File: config.mk
export PLATFORM = ihp-sg13g2
export DESIGN_NAME = imem_port_arb_flat
export DESIGN_NICKNAME = d
export VERILOG_FILES = /design/src/rtl/imem_port_arb_if.sv /design/src/rtl/imem_port_arb.sv /design/src/flat_wrapper.sv
export SDC_FILE = /design/constraint.sdc
export NUM_CORES = 1
export LEC_CHECK = 0
export BUFFER_PORTS_ARGS = -buffer_cell sg13g2_buf_2
export CAP_MARGIN = 40
export CORE_AREA = 30 30 113 116
export DETAILED_ROUTE_END_ITERATION = 10
export DIE_AREA = 0 0 143 146
export PLACE_DENSITY_LB_ADDON = 0.15
export SETUP_SLACK_MARGIN = 0.05
export SLEW_MARGIN = 20
export SYNTH_ARGS = -nofsm -noshare
export SYNTH_HDL_FRONTEND = slang
export SYNTH_SLANG_ARGS = --single-unit
File: constraint.sdc
create_clock -name sys_clk -period 2.2 [get_ports sys_clk]
set_input_delay 0.22 -clock sys_clk [delete_from_list [all_inputs] [get_ports sys_clk]]
set_output_delay 0.22 -clock sys_clk [all_outputs]
set_load 0.005 [all_outputs]
File: src/rtl/imem_port_arb_if.sv
`default_nettype none
// ============================================================================
// Module   : imem_port_arb_if
// Purpose  : IFU fetch, loader/debug and imem macro signals for imem_port_arb.
// Revision : 1.0 - initial release
// ============================================================================
interface imem_port_arb_if #(
  parameter int AW     = 32,
  parameter int MEM_DP = 16384
);
  localparam int WIDX = $clog2(MEM_DP / 4);

  logic            ifu_req_valid;
  logic            ifu_req_ready;
  logic [AW-1:0]   ifu_req_addr;
  logic            ifu_rsp_valid;
  logic [31:0]     ifu_rsp_data;
  logic            ifu_rsp_err;

  logic            ld_lock;
  logic            ld_req_valid;
  logic            ld_req_ready;
  logic            ld_req_we;
  logic [AW-1:0]   ld_req_addr;
  logic [31:0]     ld_req_wdata;
  logic [3:0]      ld_req_wstrb;
  logic            ld_rsp_valid;
  logic [31:0]     ld_rsp_rdata;
  logic            ld_rsp_err;

  logic            mem_cs;
  logic            mem_we;
  logic [WIDX-1:0] mem_addr;
  logic [31:0]     mem_wdata;
  logic [3:0]      mem_wstrb;
  logic [31:0]     mem_rdata;

  // Arbiter side
  modport slave (
    input  ifu_req_valid, ifu_req_addr,
    output ifu_req_ready, ifu_rsp_valid, ifu_rsp_data, ifu_rsp_err,
    input  ld_lock, ld_req_valid, ld_req_we, ld_req_addr, ld_req_wdata, ld_req_wstrb,
    output ld_req_ready, ld_rsp_valid, ld_rsp_rdata, ld_rsp_err,
    output mem_cs, mem_we, mem_addr, mem_wdata, mem_wstrb,
    input  mem_rdata
  );

  // Requester / memory-model side
  modport master (
    output ifu_req_valid, ifu_req_addr,
    input  ifu_req_ready, ifu_rsp_valid, ifu_rsp_data, ifu_rsp_err,
    output ld_lock, ld_req_valid, ld_req_we, ld_req_addr, ld_req_wdata, ld_req_wstrb,
    input  ld_req_ready, ld_rsp_valid, ld_rsp_rdata, ld_rsp_err,
    input  mem_cs, mem_we, mem_addr, mem_wdata, mem_wstrb,
    output mem_rdata
  );
endinterface

`default_nettype wire

File: src/rtl/imem_port_arb.sv
`default_nettype none
// ============================================================================
// Module   : imem_port_arb
// Purpose  : Round-robin arbiter for the single-port imem between IFU and loader.
// Revision : 1.0 - initial release
// ============================================================================
module imem_port_arb #(
  parameter int AW     = 32,
  parameter int MEM_DP = 16384
) (
  input  wire logic      sys_clk,
  input  wire logic      sys_rst,
  imem_port_arb_if.slave bus
);
  localparam int            WIDX      = $clog2(MEM_DP / 4);
  localparam logic [AW-1:0] c_mem_lim = AW'(MEM_DP);

  logic          r_rr_last_ld;
  logic          r_ifu_rsp_valid;
  logic          r_ld_rsp_valid;
  logic          r_ifu_rsp_err;
  logic          r_ld_rsp_err;
  logic          r_rsp_rd;

  logic          w_ifu_elig;
  logic          w_ld_elig;
  logic          w_grant_ifu;
  logic          w_grant_ld;
  logic          w_grant;
  logic          w_err;
  logic          w_access;
  logic          w_write;
  logic [AW-1:0] w_addr;

  // Grants are held off while reset is asserted so every output reads 0 during reset.
  always_comb begin
    w_ifu_elig  = bus.ifu_req_valid & ~bus.ld_lock & ~sys_rst;
    w_ld_elig   = bus.ld_req_valid & ~sys_rst;
    w_grant_ifu = w_ifu_elig & (~w_ld_elig | r_rr_last_ld);
    w_grant_ld  = w_ld_elig & (~w_ifu_elig | ~r_rr_last_ld);
    w_grant     = w_grant_ifu | w_grant_ld;
    w_addr      = w_grant_ld ? bus.ld_req_addr : bus.ifu_req_addr;
    w_err       = (w_addr[1:0] != 2'b00) | (w_addr >= c_mem_lim);
    w_access    = w_grant & ~w_err;
    w_write     = w_access & w_grant_ld & bus.ld_req_we;
  end

  assign bus.ifu_req_ready = w_grant_ifu;
  assign bus.ld_req_ready  = w_grant_ld;

  assign bus.mem_cs    = w_access;
  assign bus.mem_we    = w_write;
  assign bus.mem_addr  = w_access ? w_addr[WIDX+1:2] : '0;
  assign bus.mem_wdata = w_write ? bus.ld_req_wdata : 32'h0;
  assign bus.mem_wstrb = w_write ? bus.ld_req_wstrb : (w_access ? 4'hF : 4'h0);

  always_ff @(posedge sys_clk or posedge sys_rst) begin
    if (sys_rst) begin
      r_rr_last_ld    <= 1'b1;
      r_ifu_rsp_valid <= 1'b0;
      r_ld_rsp_valid  <= 1'b0;
      r_ifu_rsp_err   <= 1'b0;
      r_ld_rsp_err    <= 1'b0;
      r_rsp_rd        <= 1'b0;
    end else begin
      r_ifu_rsp_valid <= w_grant_ifu;
      r_ld_rsp_valid  <= w_grant_ld;
      r_ifu_rsp_err   <= w_grant_ifu & w_err;
      r_ld_rsp_err    <= w_grant_ld & w_err;
      r_rsp_rd        <= w_access & ~w_write;
      if (w_grant) begin
        r_rr_last_ld <= w_grant_ld;
      end
    end
  end

  // Read data is forwarded straight from the macro, which answers one cycle after mem_cs.
  assign bus.ifu_rsp_valid = r_ifu_rsp_valid;
  assign bus.ifu_rsp_err   = r_ifu_rsp_err;
  assign bus.ifu_rsp_data  = (r_ifu_rsp_valid & r_rsp_rd) ? bus.mem_rdata : 32'h0;
  assign bus.ld_rsp_valid  = r_ld_rsp_valid;
  assign bus.ld_rsp_err    = r_ld_rsp_err;
  assign bus.ld_rsp_rdata  = (r_ld_rsp_valid & r_rsp_rd) ? bus.mem_rdata : 32'h0;

endmodule

`default_nettype wire

File: src/flat_wrapper.sv
// flat-port wrapper written by rule: the top's interface ports become plain ports
module imem_port_arb_flat 
#(
  parameter int AW     = 32,
  parameter int MEM_DP = 16384
)
  (sys_clk, sys_rst, bus_ifu_req_valid, bus_ifu_req_addr, bus_ifu_req_ready, bus_ifu_rsp_valid, bus_ifu_rsp_data, bus_ifu_rsp_err, bus_ld_lock, bus_ld_req_valid, bus_ld_req_we, bus_ld_req_addr, bus_ld_req_wdata, bus_ld_req_wstrb, bus_ld_req_ready, bus_ld_rsp_valid, bus_ld_rsp_rdata, bus_ld_rsp_err, bus_mem_cs, bus_mem_we, bus_mem_addr, bus_mem_wdata, bus_mem_wstrb, bus_mem_rdata);
  imem_port_arb_if #(.AW(AW), .MEM_DP(MEM_DP)) bus_i ();
  input  wire logic sys_clk;
  input  wire logic sys_rst;
  input wire logic [$bits(bus_i.ifu_req_valid)-1:0] bus_ifu_req_valid;
  input wire logic [$bits(bus_i.ifu_req_addr)-1:0] bus_ifu_req_addr;
  output wire logic [$bits(bus_i.ifu_req_ready)-1:0] bus_ifu_req_ready;
  output wire logic [$bits(bus_i.ifu_rsp_valid)-1:0] bus_ifu_rsp_valid;
  output wire logic [$bits(bus_i.ifu_rsp_data)-1:0] bus_ifu_rsp_data;
  output wire logic [$bits(bus_i.ifu_rsp_err)-1:0] bus_ifu_rsp_err;
  input wire logic [$bits(bus_i.ld_lock)-1:0] bus_ld_lock;
  input wire logic [$bits(bus_i.ld_req_valid)-1:0] bus_ld_req_valid;
  input wire logic [$bits(bus_i.ld_req_we)-1:0] bus_ld_req_we;
  input wire logic [$bits(bus_i.ld_req_addr)-1:0] bus_ld_req_addr;
  input wire logic [$bits(bus_i.ld_req_wdata)-1:0] bus_ld_req_wdata;
  input wire logic [$bits(bus_i.ld_req_wstrb)-1:0] bus_ld_req_wstrb;
  output wire logic [$bits(bus_i.ld_req_ready)-1:0] bus_ld_req_ready;
  output wire logic [$bits(bus_i.ld_rsp_valid)-1:0] bus_ld_rsp_valid;
  output wire logic [$bits(bus_i.ld_rsp_rdata)-1:0] bus_ld_rsp_rdata;
  output wire logic [$bits(bus_i.ld_rsp_err)-1:0] bus_ld_rsp_err;
  output wire logic [$bits(bus_i.mem_cs)-1:0] bus_mem_cs;
  output wire logic [$bits(bus_i.mem_we)-1:0] bus_mem_we;
  output wire logic [$bits(bus_i.mem_addr)-1:0] bus_mem_addr;
  output wire logic [$bits(bus_i.mem_wdata)-1:0] bus_mem_wdata;
  output wire logic [$bits(bus_i.mem_wstrb)-1:0] bus_mem_wstrb;
  input wire logic [$bits(bus_i.mem_rdata)-1:0] bus_mem_rdata;
  assign bus_i.ifu_req_valid = bus_ifu_req_valid;
  assign bus_i.ifu_req_addr = bus_ifu_req_addr;
  assign bus_ifu_req_ready = bus_i.ifu_req_ready;
  assign bus_ifu_rsp_valid = bus_i.ifu_rsp_valid;
  assign bus_ifu_rsp_data = bus_i.ifu_rsp_data;
  assign bus_ifu_rsp_err = bus_i.ifu_rsp_err;
  assign bus_i.ld_lock = bus_ld_lock;
  assign bus_i.ld_req_valid = bus_ld_req_valid;
  assign bus_i.ld_req_we = bus_ld_req_we;
  assign bus_i.ld_req_addr = bus_ld_req_addr;
  assign bus_i.ld_req_wdata = bus_ld_req_wdata;
  assign bus_i.ld_req_wstrb = bus_ld_req_wstrb;
  assign bus_ld_req_ready = bus_i.ld_req_ready;
  assign bus_ld_rsp_valid = bus_i.ld_rsp_valid;
  assign bus_ld_rsp_rdata = bus_i.ld_rsp_rdata;
  assign bus_ld_rsp_err = bus_i.ld_rsp_err;
  assign bus_mem_cs = bus_i.mem_cs;
  assign bus_mem_we = bus_i.mem_we;
  assign bus_mem_addr = bus_i.mem_addr;
  assign bus_mem_wdata = bus_i.mem_wdata;
  assign bus_mem_wstrb = bus_i.mem_wstrb;
  assign bus_i.mem_rdata = bus_mem_rdata;
  imem_port_arb #(.AW(AW), .MEM_DP(MEM_DP)) u_core (.sys_clk(sys_clk), .sys_rst(sys_rst), .bus(bus_i));
endmodule
# After elaboration in Yosys (flattened, before gate mapping)
# Cells that the tools add are included.
dict set report totals {
  in_bits 138
  regBits 6
  out_inout_bits 120
  wordCells 39
}
dict set report op_classes {
  n_bitwise 24
  n_reduce_logical 1
  n_mux 7
  n_lt_le_gt_ge 1
}
# cell n
set op_table {}
lappend op_table {{32-bit two-way mux} 4}
lappend op_table {{32-bit by 15-bit greater-or-equal comparator with 1-bit output, second input constant} 1}
lappend op_table {{1-bit AND} 13}
lappend op_table {{12-bit two-way mux} 1}
lappend op_table {{4-bit two-way mux} 2}
lappend op_table {{1-bit NOT} 7}
lappend op_table {{1-bit OR} 4}
lappend op_table {{2-bit nonzero test} 1}

# Depth between registers and ports, before layout
# Gate-level depths: netlist of run 1.
dict set report depth {
  word_depth 15
  ltp_mapped 7
}

# Worst setup path before layout of run 1
# Ideal clock, no wire load.
dict set report synth_timing {
  path_kind {input port to output port}
  start {in bus_ld_req_addr[24]}
  end {out bus_mem_wdata[22]}
  stages 5
  path_buffers 1
  arrival_ps 1057
  slack_ps 923
  cell_sequence {nor4_1 > nand3_1 > nor4_2 > buf_8 > and2_1}
}
dict set report synth_via {
  elab_chain_cells 8
}
# item line
set synth_rtl {}
lappend synth_rtl {{start, declared} flat_wrapper.sv:20} ;# input wire logic [$bits(bus_i.ld_req_addr)-1:0] bus_ld_req_addr;
lappend synth_rtl {{32-bit two-way mux} imem_port_arb.sv:42} ;# w_addr = w_grant_ld ? bus.ld_req_addr : bus.ifu_req_addr;
lappend synth_rtl {{32-bit by 15-bit greater-or-equal comparator with 1-bit output} imem_port_arb.sv:43} ;# w_err = (w_addr[1:0] != 2'b00) | (w_addr >= c_mem_lim);
lappend synth_rtl {{1-bit OR} imem_port_arb.sv:43}
lappend synth_rtl {{1-bit NOT} imem_port_arb.sv:44} ;# w_access = w_grant & ~w_err;
lappend synth_rtl {{1-bit AND} imem_port_arb.sv:44}
lappend synth_rtl {{1-bit AND (2 in a row)} imem_port_arb.sv:45} ;# w_write = w_access & w_grant_ld & bus.ld_req_we;
lappend synth_rtl {{via bus_mem_we} flat_wrapper.sv:28} ;# output wire logic [$bits(bus_i.mem_we)-1:0] bus_mem_we;
lappend synth_rtl {{32-bit two-way mux} imem_port_arb.sv:54} ;# assign bus.mem_wdata = w_write ? bus.ld_req_wdata : 32'h0;
lappend synth_rtl {{end, declared} flat_wrapper.sv:30} ;# output wire logic [$bits(bus_i.mem_wdata)-1:0] bus_mem_wdata;
# The timed path passes the listed nets, and every way through them passes these cells.

# Final worst setup path of run 1
dict set report layout_timing {
  start {in bus_ld_req_addr[24]}
  end {out bus_mem_wdata[8]}
}
dict set report layout_via {
  elab_chain_cells 8
}
# item line
set layout_rtl {}
lappend layout_rtl {{32-bit two-way mux} imem_port_arb.sv:42}
lappend layout_rtl {{32-bit by 15-bit greater-or-equal comparator with 1-bit output} imem_port_arb.sv:43}
lappend layout_rtl {{1-bit OR} imem_port_arb.sv:43}
lappend layout_rtl {{1-bit NOT} imem_port_arb.sv:44}
lappend layout_rtl {{1-bit AND} imem_port_arb.sv:44}
lappend layout_rtl {{1-bit AND (2 in a row)} imem_port_arb.sv:45}
lappend layout_rtl {{32-bit two-way mux} imem_port_arb.sv:54}
# Every way passes these cells.

==> results.toml, run 1 <==
[power]
vdd_drop_max_mv = 0.554
p_total_uw = 341
clock_power_share_pct = 21.6
intPower_uw = 276
swShare_pct = 19.0
power.leakage_nw = 184
p_comb_share_pct = 32.5
p_sw_uw = 64.6
powerDensity_mw_per_mm2 = 77.6
p_seq_share_pct = 45.9

[clock_network]
cts_tree = "done"
numCtsBuffers = 3
cts_setup_buffers = 0
clockBufferDepth = 2
root_buffer = "buf_4"
hold_buffers = 0
clkSinkCount = 6
cts-htree-levels = 1
insertion_delay_ns = 0.16
cts_resized = 0
cts.clk_slew.worst_paths_ns = 0.03

[timing]
slew_headroom_pct = 88.8
finalCritPeriodShare_pct = 75.9
tightest_slew_ns = 0.280
rsz0062_at_grt = "no"
drv_slew = 0
fin_crit_ns = 1.67
fin_setup_tns_ns = 0
drv_fanout = 0
hold_violations = 0
max_freq_mhz = 599
setup_viol = 0
clock_skew_ns = 0.000133

[route]
drc = 0
ant_nets = 0
viasPerCell = 4.65
wl_um = 14900
via_count = 2141
wire_per_inst_um = 32.4
drt_iter0_drc = 97
first_pass_iters = 4

[synthesis]
synth_cell_types = 20
synth_top_area_share_pct = 43.4
synth_area_leader_cell = "and2_1"
yosysMostFrequentCell = "and2_1"
ys_seq_elements = 6
seq_area_frac_synth_pct = 14.2
syn_area_per_cell_um2 = 10.4
ys.warnings.count = 1
syn_inst = 199
synth_area_mm2 = 0.00207
synth.area.top_cells = "and2_1, dfrbpq_1, nand2_1"
syn-num-nets = 337
synth_flop_cell = "dfrbpq_1"
netlist_top_cells_count = "and2_1, nand2_1, a22oi_1"

[global_routing]
grt_pass1_wl_um = 19000
antenna_found_initial = 0
grt_pass1_vias = 2165
overflow = 0
grt_start_max_net_pins = 9
track_usage_pct = 8.99

[layout]
layout.cells.non_filler = 460
antennaDiodeCount = 0
drive_gt1_share_pct = 57.0
area_growth_pct = 112
design_area_mm2 = 0.00439
fin_nets = 600

[status]
outcome = "complete, no violations"

[worst_setup_path]
start_kind = "input port"
reg2reg_depth = 5
worstPathRequired_ns = 1.98
regToRegStartpoint = "u_core.r_rr_last_ld"
end_kind = "primary output"
worstSetupPathType = "in -> out"
r2r_end = "u_core.r_rsp_rd"
crit_fanout = 8
critPathArrivalTime_ns = 1.45
r2r_slack_ns = 1.20

[floorplan]
dieArea_mm2 = 0.0209
die_height_um = 146
dieWidth_um = 143
io_pins = 258
rows = 22
n_tap_cell = 0
coreArea_mm2 = 0.00687
start_util_pct = 30.1

[hold_path]
min_from = "bus_ld_lock"
min_path_cells = 3
hp-class = "in -> reg"
whs_endpoint = "u_core.bus.ifu_rsp_valid"

[placed_design]
dp_hpwl_um = 14000
port_buffers = 257
place_area_mm2 = 0.00435
gp_congestion = 0.622
dp_cells = 457

[flow_run]
cap_violations = 0
[critical path: stages]
cell,delay (ns)
buf_2,0.06
nor4_1,0.16
nand3_1,0.18
nor4_2,0.26
buf_1,0.20
buf_1,0.17
and2_1,0.12
buf_2,0.08
[power by group through the flow]
stage / registers [mW] / clock network (mW) / logic (mW)
2_1_floorplan: 0.157 / 0 / 0.0199
5_1_grt: 0.157 / 0.0817 / 0.120
6_report: 0.156 / 0.0735 / 0.111
4_1_cts: 0.156 / 0.0756 / 0.110
3_5_place_dp: 0.158 / 0 / 0.110
3_3_place_gp: 0.158 / 0 / 0.107
[worst max-delay path by stage]
stage / startpoint / to / slack (ns) / cells after the start
after CTS: bus_ld_req_addr[24] / bus_mem_wdata[8] / 0.52 / 8
after global routing: bus_ld_req_addr[24] / bus_mem_wdata[5] / 0.39 / 8
after global placement: bus_ld_req_addr[28] / bus_mem_wdata[4] / 0.60 / 8
after detailed placement: bus_ld_req_addr[24] / bus_mem_wdata[8] / 0.52 / 8
after floorplan: bus_ld_req_addr[24] / bus_mem_wdata[22] / 0.92 / 5
final: bus_ld_req_addr[24] / bus_mem_wdata[8] / 0.53 / 8
[state kept, by name, indices dropped and copies added (netlist names)]
signal,flops
u_core.bus.ifu_rsp_err,1
u_core.bus.ifu_rsp_valid,1
u_core.bus.ld_rsp_err,1
u_core.bus.ld_rsp_valid,1
u_core.r_rr_last_ld,1
u_core.r_rsp_rd,1
[layer usage]
layer	vias up	wire [µm]	part of all wire (%)	track usage (%)
Metal4	0	110	0.74	0
Metal5	-	0	0	0
Metal2	956	7930	53	22.2
Metal1	1164	-	-	-
Metal3	21	6880	46	14.5
[layout by cell type, fill, tap and decap left out]
master    netlist  routed
a21oi_1         1       1
nand2b_1        1       1
buf_1          12      19
nand2_1        28      28
and3_1          1       1
a22oi_1        16      16
nor4_1         10      10
nor2_1          3       3
dfrbpq_1        6       6
buf_2           2     257
nor4_2          1       1
nor2b_1         1       1
and4_1          1       1
or3_2           1       1
buf_4           1       3
and2_1         99      99
a21o_1          2       2
nand3_1         2       2
inv_1           8       8
[kinds of logic (layout without fill, tap and decap cells)]
family | count (synthesis) | count (layout) | share of synthesized area (%)
compound gates | 19 | 19 | 10.1
flops | 6 | 6 | 14.2
buf+inv | 26 | 287 | 11.3
simple gates | 148 | 148 | 64.4
[layout make-up]
class / count / area, µm²
timing repair buffer: 276 / 2470
fill: 421 / 2470
inverter: 8 / 43.5
sequential: 6 / 294
multi-input combinational: 167 / 1540
clock buffer: 3 / 43.5
[per-stage QoR]
step / hold WS, ns / setup slack, ns / util, %
global placement: 0.314 / 0.601 / 63.3
CTS: 0.314 / 0.522 / 64.0
finish: 0.314 / 0.531 / 64.0
floorplan: 0.302 / 0.923 / -
global route: 0.320 / 0.391 / 64.0
detailed placement: 0.316 / 0.520 / 63.3
(Power assumes the default switching activity.)
==> run 2, diff against run 1 <==
--- a/config.mk
+++ b/config.mk
@@ -7,9 +7,9 @@
 export LEC_CHECK = 0
 export BUFFER_PORTS_ARGS = -buffer_cell sg13g2_buf_2
 export CAP_MARGIN = 40
-export CORE_AREA = 30 30 113 116
+export CORE_AREA = 30 30 117 120
 export DETAILED_ROUTE_END_ITERATION = 10
-export DIE_AREA = 0 0 143 146
+export DIE_AREA = 0 0 147 150
 export PLACE_DENSITY_LB_ADDON = 0.15
 export SETUP_SLACK_MARGIN = 0.05
 export SLEW_MARGIN = 20
==> constraint.sdc (replaced) <==
create_clock -name sys_clk -period 1.6 [get_ports sys_clk]
set_input_delay 0.16 -clock sys_clk [delete_from_list [all_inputs] [get_ports sys_clk]]
set_output_delay 0.16 -clock sys_clk [all_outputs]
set_load 0.005 [all_outputs]
==> run 2 against run 1 <==
Combinational power increased by 37%. Cell count increased by 1.3%. Count of clock-buffer cells in the layout unchanged. Sequential cell count unchanged. Clock power increased by 37%. Setup slack got worse by 0.37 ns. Non-clock buffer count increased by 6. Highest routed layer unchanged. Clock skew increased by 0.00082 ns. Die area increased by 5.6%. Hold slack got worse by 0.057 ns. Critical path depth decreased by 1.
==> results.toml, run 2 (synthesis results as in run 1) <==
[status]
outcome = "complete, no violations"

[timing]
rsz0062_at_grt = "no"
finalCritPeriodShare_pct = 89.8
hold_violations = 0
drv_slew = 0
setup_ws_ns = 0.163
slew_headroom_pct = 91.1
drv_fanout = 0
fin_setup_tns_ns = 0
max_freq_mhz = 696
fin_crit_ns = 1.44
clock_skew_ns = 0.000957
setup_viol = 0
tightest_slew_ns = 0.224

[power]
vdd_drop_max_mv = 2.79
powerDensity_mw_per_mm2 = 105
power.leakage_nw = 222

[global_routing]
antenna_found_initial = 0
grt_pass1_vias = 2246
grt_pass1_wl_um = 19600
track_usage_pct = 8.68
grt_start_max_net_pins = 9
overflow = 0

[layout]
mostFrequentLayoutCell = "buf_2"
area_growth_pct = 115
drive_gt1_share_pct = 56.9
design_area_mm2 = 0.00445
final_cell_mix = "buf_2, and2_1, nand2_1"
fin_nets = 606
fillers = 467
layout.cells.non_filler = 466
antennaDiodeCount = 0

[clock_network]
cts-htree-levels = 1
cts.clk_slew.worst_paths_ns = 0.03
clockBufferDepth = 2
cts_tree = "done"
root_buffer = "buf_4"
hold_buffers = 0
clkSinkCount = 6
insertion_delay_ns = 0.16
numCtsBuffers = 3

[hold_path]
hp-class = "in -> reg"

[worst_setup_path]
r2r_end = "u_core.r_rsp_rd"
crit_fanout = 8
start_kind = "register"
reg2reg_depth = 5
worstPathRequired_ns = 1.44
crit_end = "bus_mem_addr[8]"
r2r_slack_ns = 0.62
critPathArrivalTime_ns = 1.28
worstSetupPathType = "reg -> out"
end_kind = "primary output"
regToRegStartpoint = "u_core.r_rr_last_ld"
startpoint = "u_core.r_rr_last_ld"

[floorplan]
dieWidth_um = 147
dieArea_mm2 = 0.0221
io_pins = 258
coreArea_mm2 = 0.00751
rows = 23
die_height_um = 150
n_tap_cell = 0
start_util_pct = 27.5

[route]
wl_um = 15400
first_pass_iters = 4
ant_nets = 0
drt_iter0_drc = 86
via_count = 2216
wl_metal2_um = 8160
viasPerCell = 4.76
drc = 0
route.metal4.wl_um = 181
route.metal3.wl_um = 7010
wire_per_inst_um = 32.9

[placed_design]
dp_cells = 460
gp_congestion = 0.662
place_area_mm2 = 0.00439
port_buffers = 257
dp_hpwl_um = 14400
pre_cts_ws_ns = 0.149

[flow_run]
cap_violations = 0
-- run 2: changes by cell type in the layout (fill, tap and decap cells not counted) --
cell	delta
buf_1	+3
buf_2	+2
buf_8	+1
-- run 2: worst max-delay path, stage by stage, from the launching register on --
cell      delay [ns]
dfrbpq_1        0.19
inv_1           0.04
a21o_1          0.14
buf_1           0.15
or3_2           0.24
buf_1           0.15
a22oi_1         0.11
buf_2           0.10
-- run 2: area by class of cell --
class / instances / area (µm²) / share of cell area [%]
Sequential cell: 6 / 294 / 6.60
Clock buffer: 3 / 43.5 / 0.978
Inverter: 8 / 43.5 / 0.978
Timing Repair Buffer: 282 / 2530 / 56.9
Multi-Input combinational cell: 167 / 1540 / 34.6
-- run 2: per-layer routing --
layer	part of all wire [%]	up-vias	GRT usage [%]
Metal1	-	1175	-
Metal2	53	1021	21.3
Metal3	46	20	14.3
Metal4	1.2	0	0
Metal5	0	-	0
-- run 2: worst min-delay path by stage --
stage | startpoint | endpoint | slack (ns) | cells past startpoint
finish | bus_ld_lock | u_core.bus.ifu_rsp_valid | 0.26 | 3
global placement | u_core.r_rr_last_ld | u_core.r_rr_last_ld | 0.31 | 1
CTS | bus_ld_lock | u_core.bus.ifu_rsp_valid | 0.26 | 3
detailed placement | u_core.r_rr_last_ld | u_core.r_rr_last_ld | 0.32 | 1
floorplan | u_core.r_rr_last_ld | u_core.r_rr_last_ld | 0.30 | 1
global route | bus_ld_req_valid | u_core.r_rr_last_ld | 0.27 | 3
-- run 2: where the power goes --
| part | internal, mW | switching [mW] | total [mW] |
|---|---|---|---|
| Combinational | 0.0987 | 0.0533 | 0.152 |
| Clock | 0.0681 | 0.0326 | 0.101 |
| Sequential | 0.213 | 0.00234 | 0.215 |
| Total | 0.379 | 0.0883 | 0.468 |
-- run 2: what timing repair did --
| action | in CTS | in global routing |
|---|---|---|
| gates resized for setup | 0 | 0 |
| endpoints found under the setup margin | 0 | 10 |
| setup buffers | 0 | 3 |
-- run 2: stage by stage --
step,util (%),power (mW),hold slack (ns)
after floorplan,-,0.244,0.302
after global placement,58.4,0.364,0.312
after detailed placement,58.4,0.368,0.316
after CTS,59.0,0.470,0.261
after global routing,59.3,0.490,0.271
final,59.3,0.468,0.257
==> run 3, diff against run 2 <==
--- a/config.mk
+++ b/config.mk
@@ -10,7 +10,7 @@
 export CORE_AREA = 30 30 117 120
 export DETAILED_ROUTE_END_ITERATION = 10
 export DIE_AREA = 0 0 147 150
-export PLACE_DENSITY_LB_ADDON = 0.15
+export PLACE_DENSITY = 0.82
 export SETUP_SLACK_MARGIN = 0.05
 export SLEW_MARGIN = 20
 export SYNTH_ARGS = -nofsm -noshare
==> run 3 against run 2 <==
Cell count fell by 0.86%. Global-route usage barely moved. Sequential power barely moved. Via count fell by 2.4%. Setup slack improved by 0.020 ns. Largest cell class unchanged. Highest routed layer unchanged.
==> results.toml, run 3 (synthesis results as in run 1) <==
[status]
outcome = "complete, no violations"

[route]
ant_nets = 0
viasPerCell = 4.68
wire_per_inst_um = 33.0
route.metal4.wl_um = 178
drc = 0
first_pass_iters = 4
drt_iter0_drc = 107
wl_um = 15200
via_count = 2162
route.metal3.wl_um = 7090
wl_metal2_um = 7980

[worst_setup_path]
cp_slowest_stage_delay_ns = 0.29
worstSetupPathType = "reg -> out"
cp_num_buf_inv = 3
start_kind = "register"
crit_fanout = 8
worstPathRequired_ns = 1.44
cp_slowest_cell = "nor4_2"
end_kind = "primary output"
crit_chain = "inv_1 -> a21o_1 -> nor4_2 -> buf_1 -> and2_1 -> buf_2"
critPathArrivalTime_ns = 1.26
cp_top_family = "simple AND/OR/NAND/NOR gates"

[clock_network]
clockBufferDepth = 2
hold_buffers = 0
cts-htree-levels = 1
cts_resized = 0
numCtsBuffers = 3
insertion_delay_ns = 0.16
cts.clk_slew.worst_paths_ns = 0.03
cts_setup_buffers = 0
cts_tree = "done"
root_buffer = "buf_4"
clkSinkCount = 6

[global_routing]
grt_start_max_net_pins = 9
overflow = 0
grt_pass1_vias = 2181
antenna_found_initial = 0
grt_pass1_wl_um = 19400
track_usage_pct = 8.67

[floorplan]
io_pins = 258
die_height_um = 150
dieWidth_um = 147
coreArea_mm2 = 0.00751
start_util_pct = 27.5
n_tap_cell = 0
dieArea_mm2 = 0.0221
rows = 23

[timing]
fin_crit_ns = 1.42
tightest_slew_ns = 0.290
max_freq_mhz = 706
setup_viol = 0
fin_setup_tns_ns = 0
rsz0062_at_grt = "no"
hold_violations = 0
holdWs_ns = 0.265
finalCritPeriodShare_pct = 88.6
drv_slew = 0
slew_headroom_pct = 88.4
clock_skew_ns = 0.000476
drv_fanout = 0

[layout]
area_growth_pct = 113
design_area_mm2 = 0.00441
fin_nets = 602
mostFrequentLayoutCell = "buf_2"
drive_gt1_share_pct = 56.7
final_util_pct = 58.6
fillers = 477
antennaDiodeCount = 0
final_cell_mix = "buf_2, and2_1, nand2_1"

[placed_design]
dp_hpwl_um = 14300
gp_congestion = 0.643
port_buffers = 257
place_area_mm2 = 0.00436

[power]
power.leakage_nw = 223
clock_power_share_pct = 21.2
p_comb_share_pct = 32.7
p_sw_uw = 87.9
swShare_pct = 18.8
p_seq_share_pct = 46.0
powerDensity_mw_per_mm2 = 106
intPower_uw = 379
vdd_drop_max_mv = 1.08
p_total_uw = 467

[hold_path]
hp-class = "in -> reg"

[flow_run]
cap_violations = 0
[run 3: changes by cell type in the layout (fill, tap and decap cells not counted)]
cell	delta
buf_8	-1
buf_1	-1
buf_2	-2
[run 3: metal layers]
| layer | share of wire [%] | track usage, % | vias up |
|---|---|---|---|
| Metal5 | 0 | 0 | - |
| Metal3 | 46 | 14.4 | 30 |
| Metal1 | - | - | 1170 |
| Metal2 | 52 | 21.0 | 962 |
| Metal4 | 1.2 | 0 | 0 |
[run 3: per-stage QoR]
| step | setup slack (ns) | std cells |
|---|---|---|
| floorplan | 0.443 | 199 |
| global placement | 0.220 | 459 |
| detailed placement | 0.203 | 459 |
| CTS | 0.174 | 462 |
| global route | 0.0853 | 462 |
| finish | 0.183 | 462 |
[run 3: worst paths after layout]
path	slack, ns	from	end	cells after the start
setup reg to reg	0.55	u_core.r_rr_last_ld	u_core.r_rsp_rd	5
max in group asynchronous	1.25	sys_rst	u_core.r_rr_last_ld	2
setup / recovery	0.18	u_core.r_rr_last_ld	bus_mem_wdata[5]	6
hold reg to reg	0.33	u_core.r_rr_last_ld	u_core.r_rr_last_ld	1
min in group asynchronous	0.33	sys_rst	u_core.r_rsp_rd	2
hold / removal	0.27	bus_ld_req_valid	u_core.bus.ifu_rsp_valid	3
[run 3: worst register-to-register path, delay by kind of cell, from the launching register on]
kind / cells / stage delay [ns]
AOI/OAI and AO/OA: 1 / 0.11
buffers and inverters: 1 / 0.20
DFF: 1 / 0.19
and+or+nand+nor: 3 / 0.44
[run 3: cell type report]
| class | count | area (µm²) | area share (%) |
|---|---|---|---|
| multi-input cells | 167 | 1540 | 35.0 |
| repair buffers | 278 | 2480 | 56.4 |
| clock buffers | 3 | 43.5 | 0.988 |
| inverters | 8 | 43.5 | 0.988 |
| flip-flops and latches | 6 | 294 | 6.67 |
[run 3: power by group through the flow]
stage	Clock, mW	Sequential, mW	Combinational (mW)
final	0.0993	0.215	0.153
after global routing	0.108	0.216	0.164
after CTS	0.102	0.215	0.152
after detailed placement	0	0.217	0.152
after global placement	0	0.217	0.147
after floorplan	0	0.216	0.0274
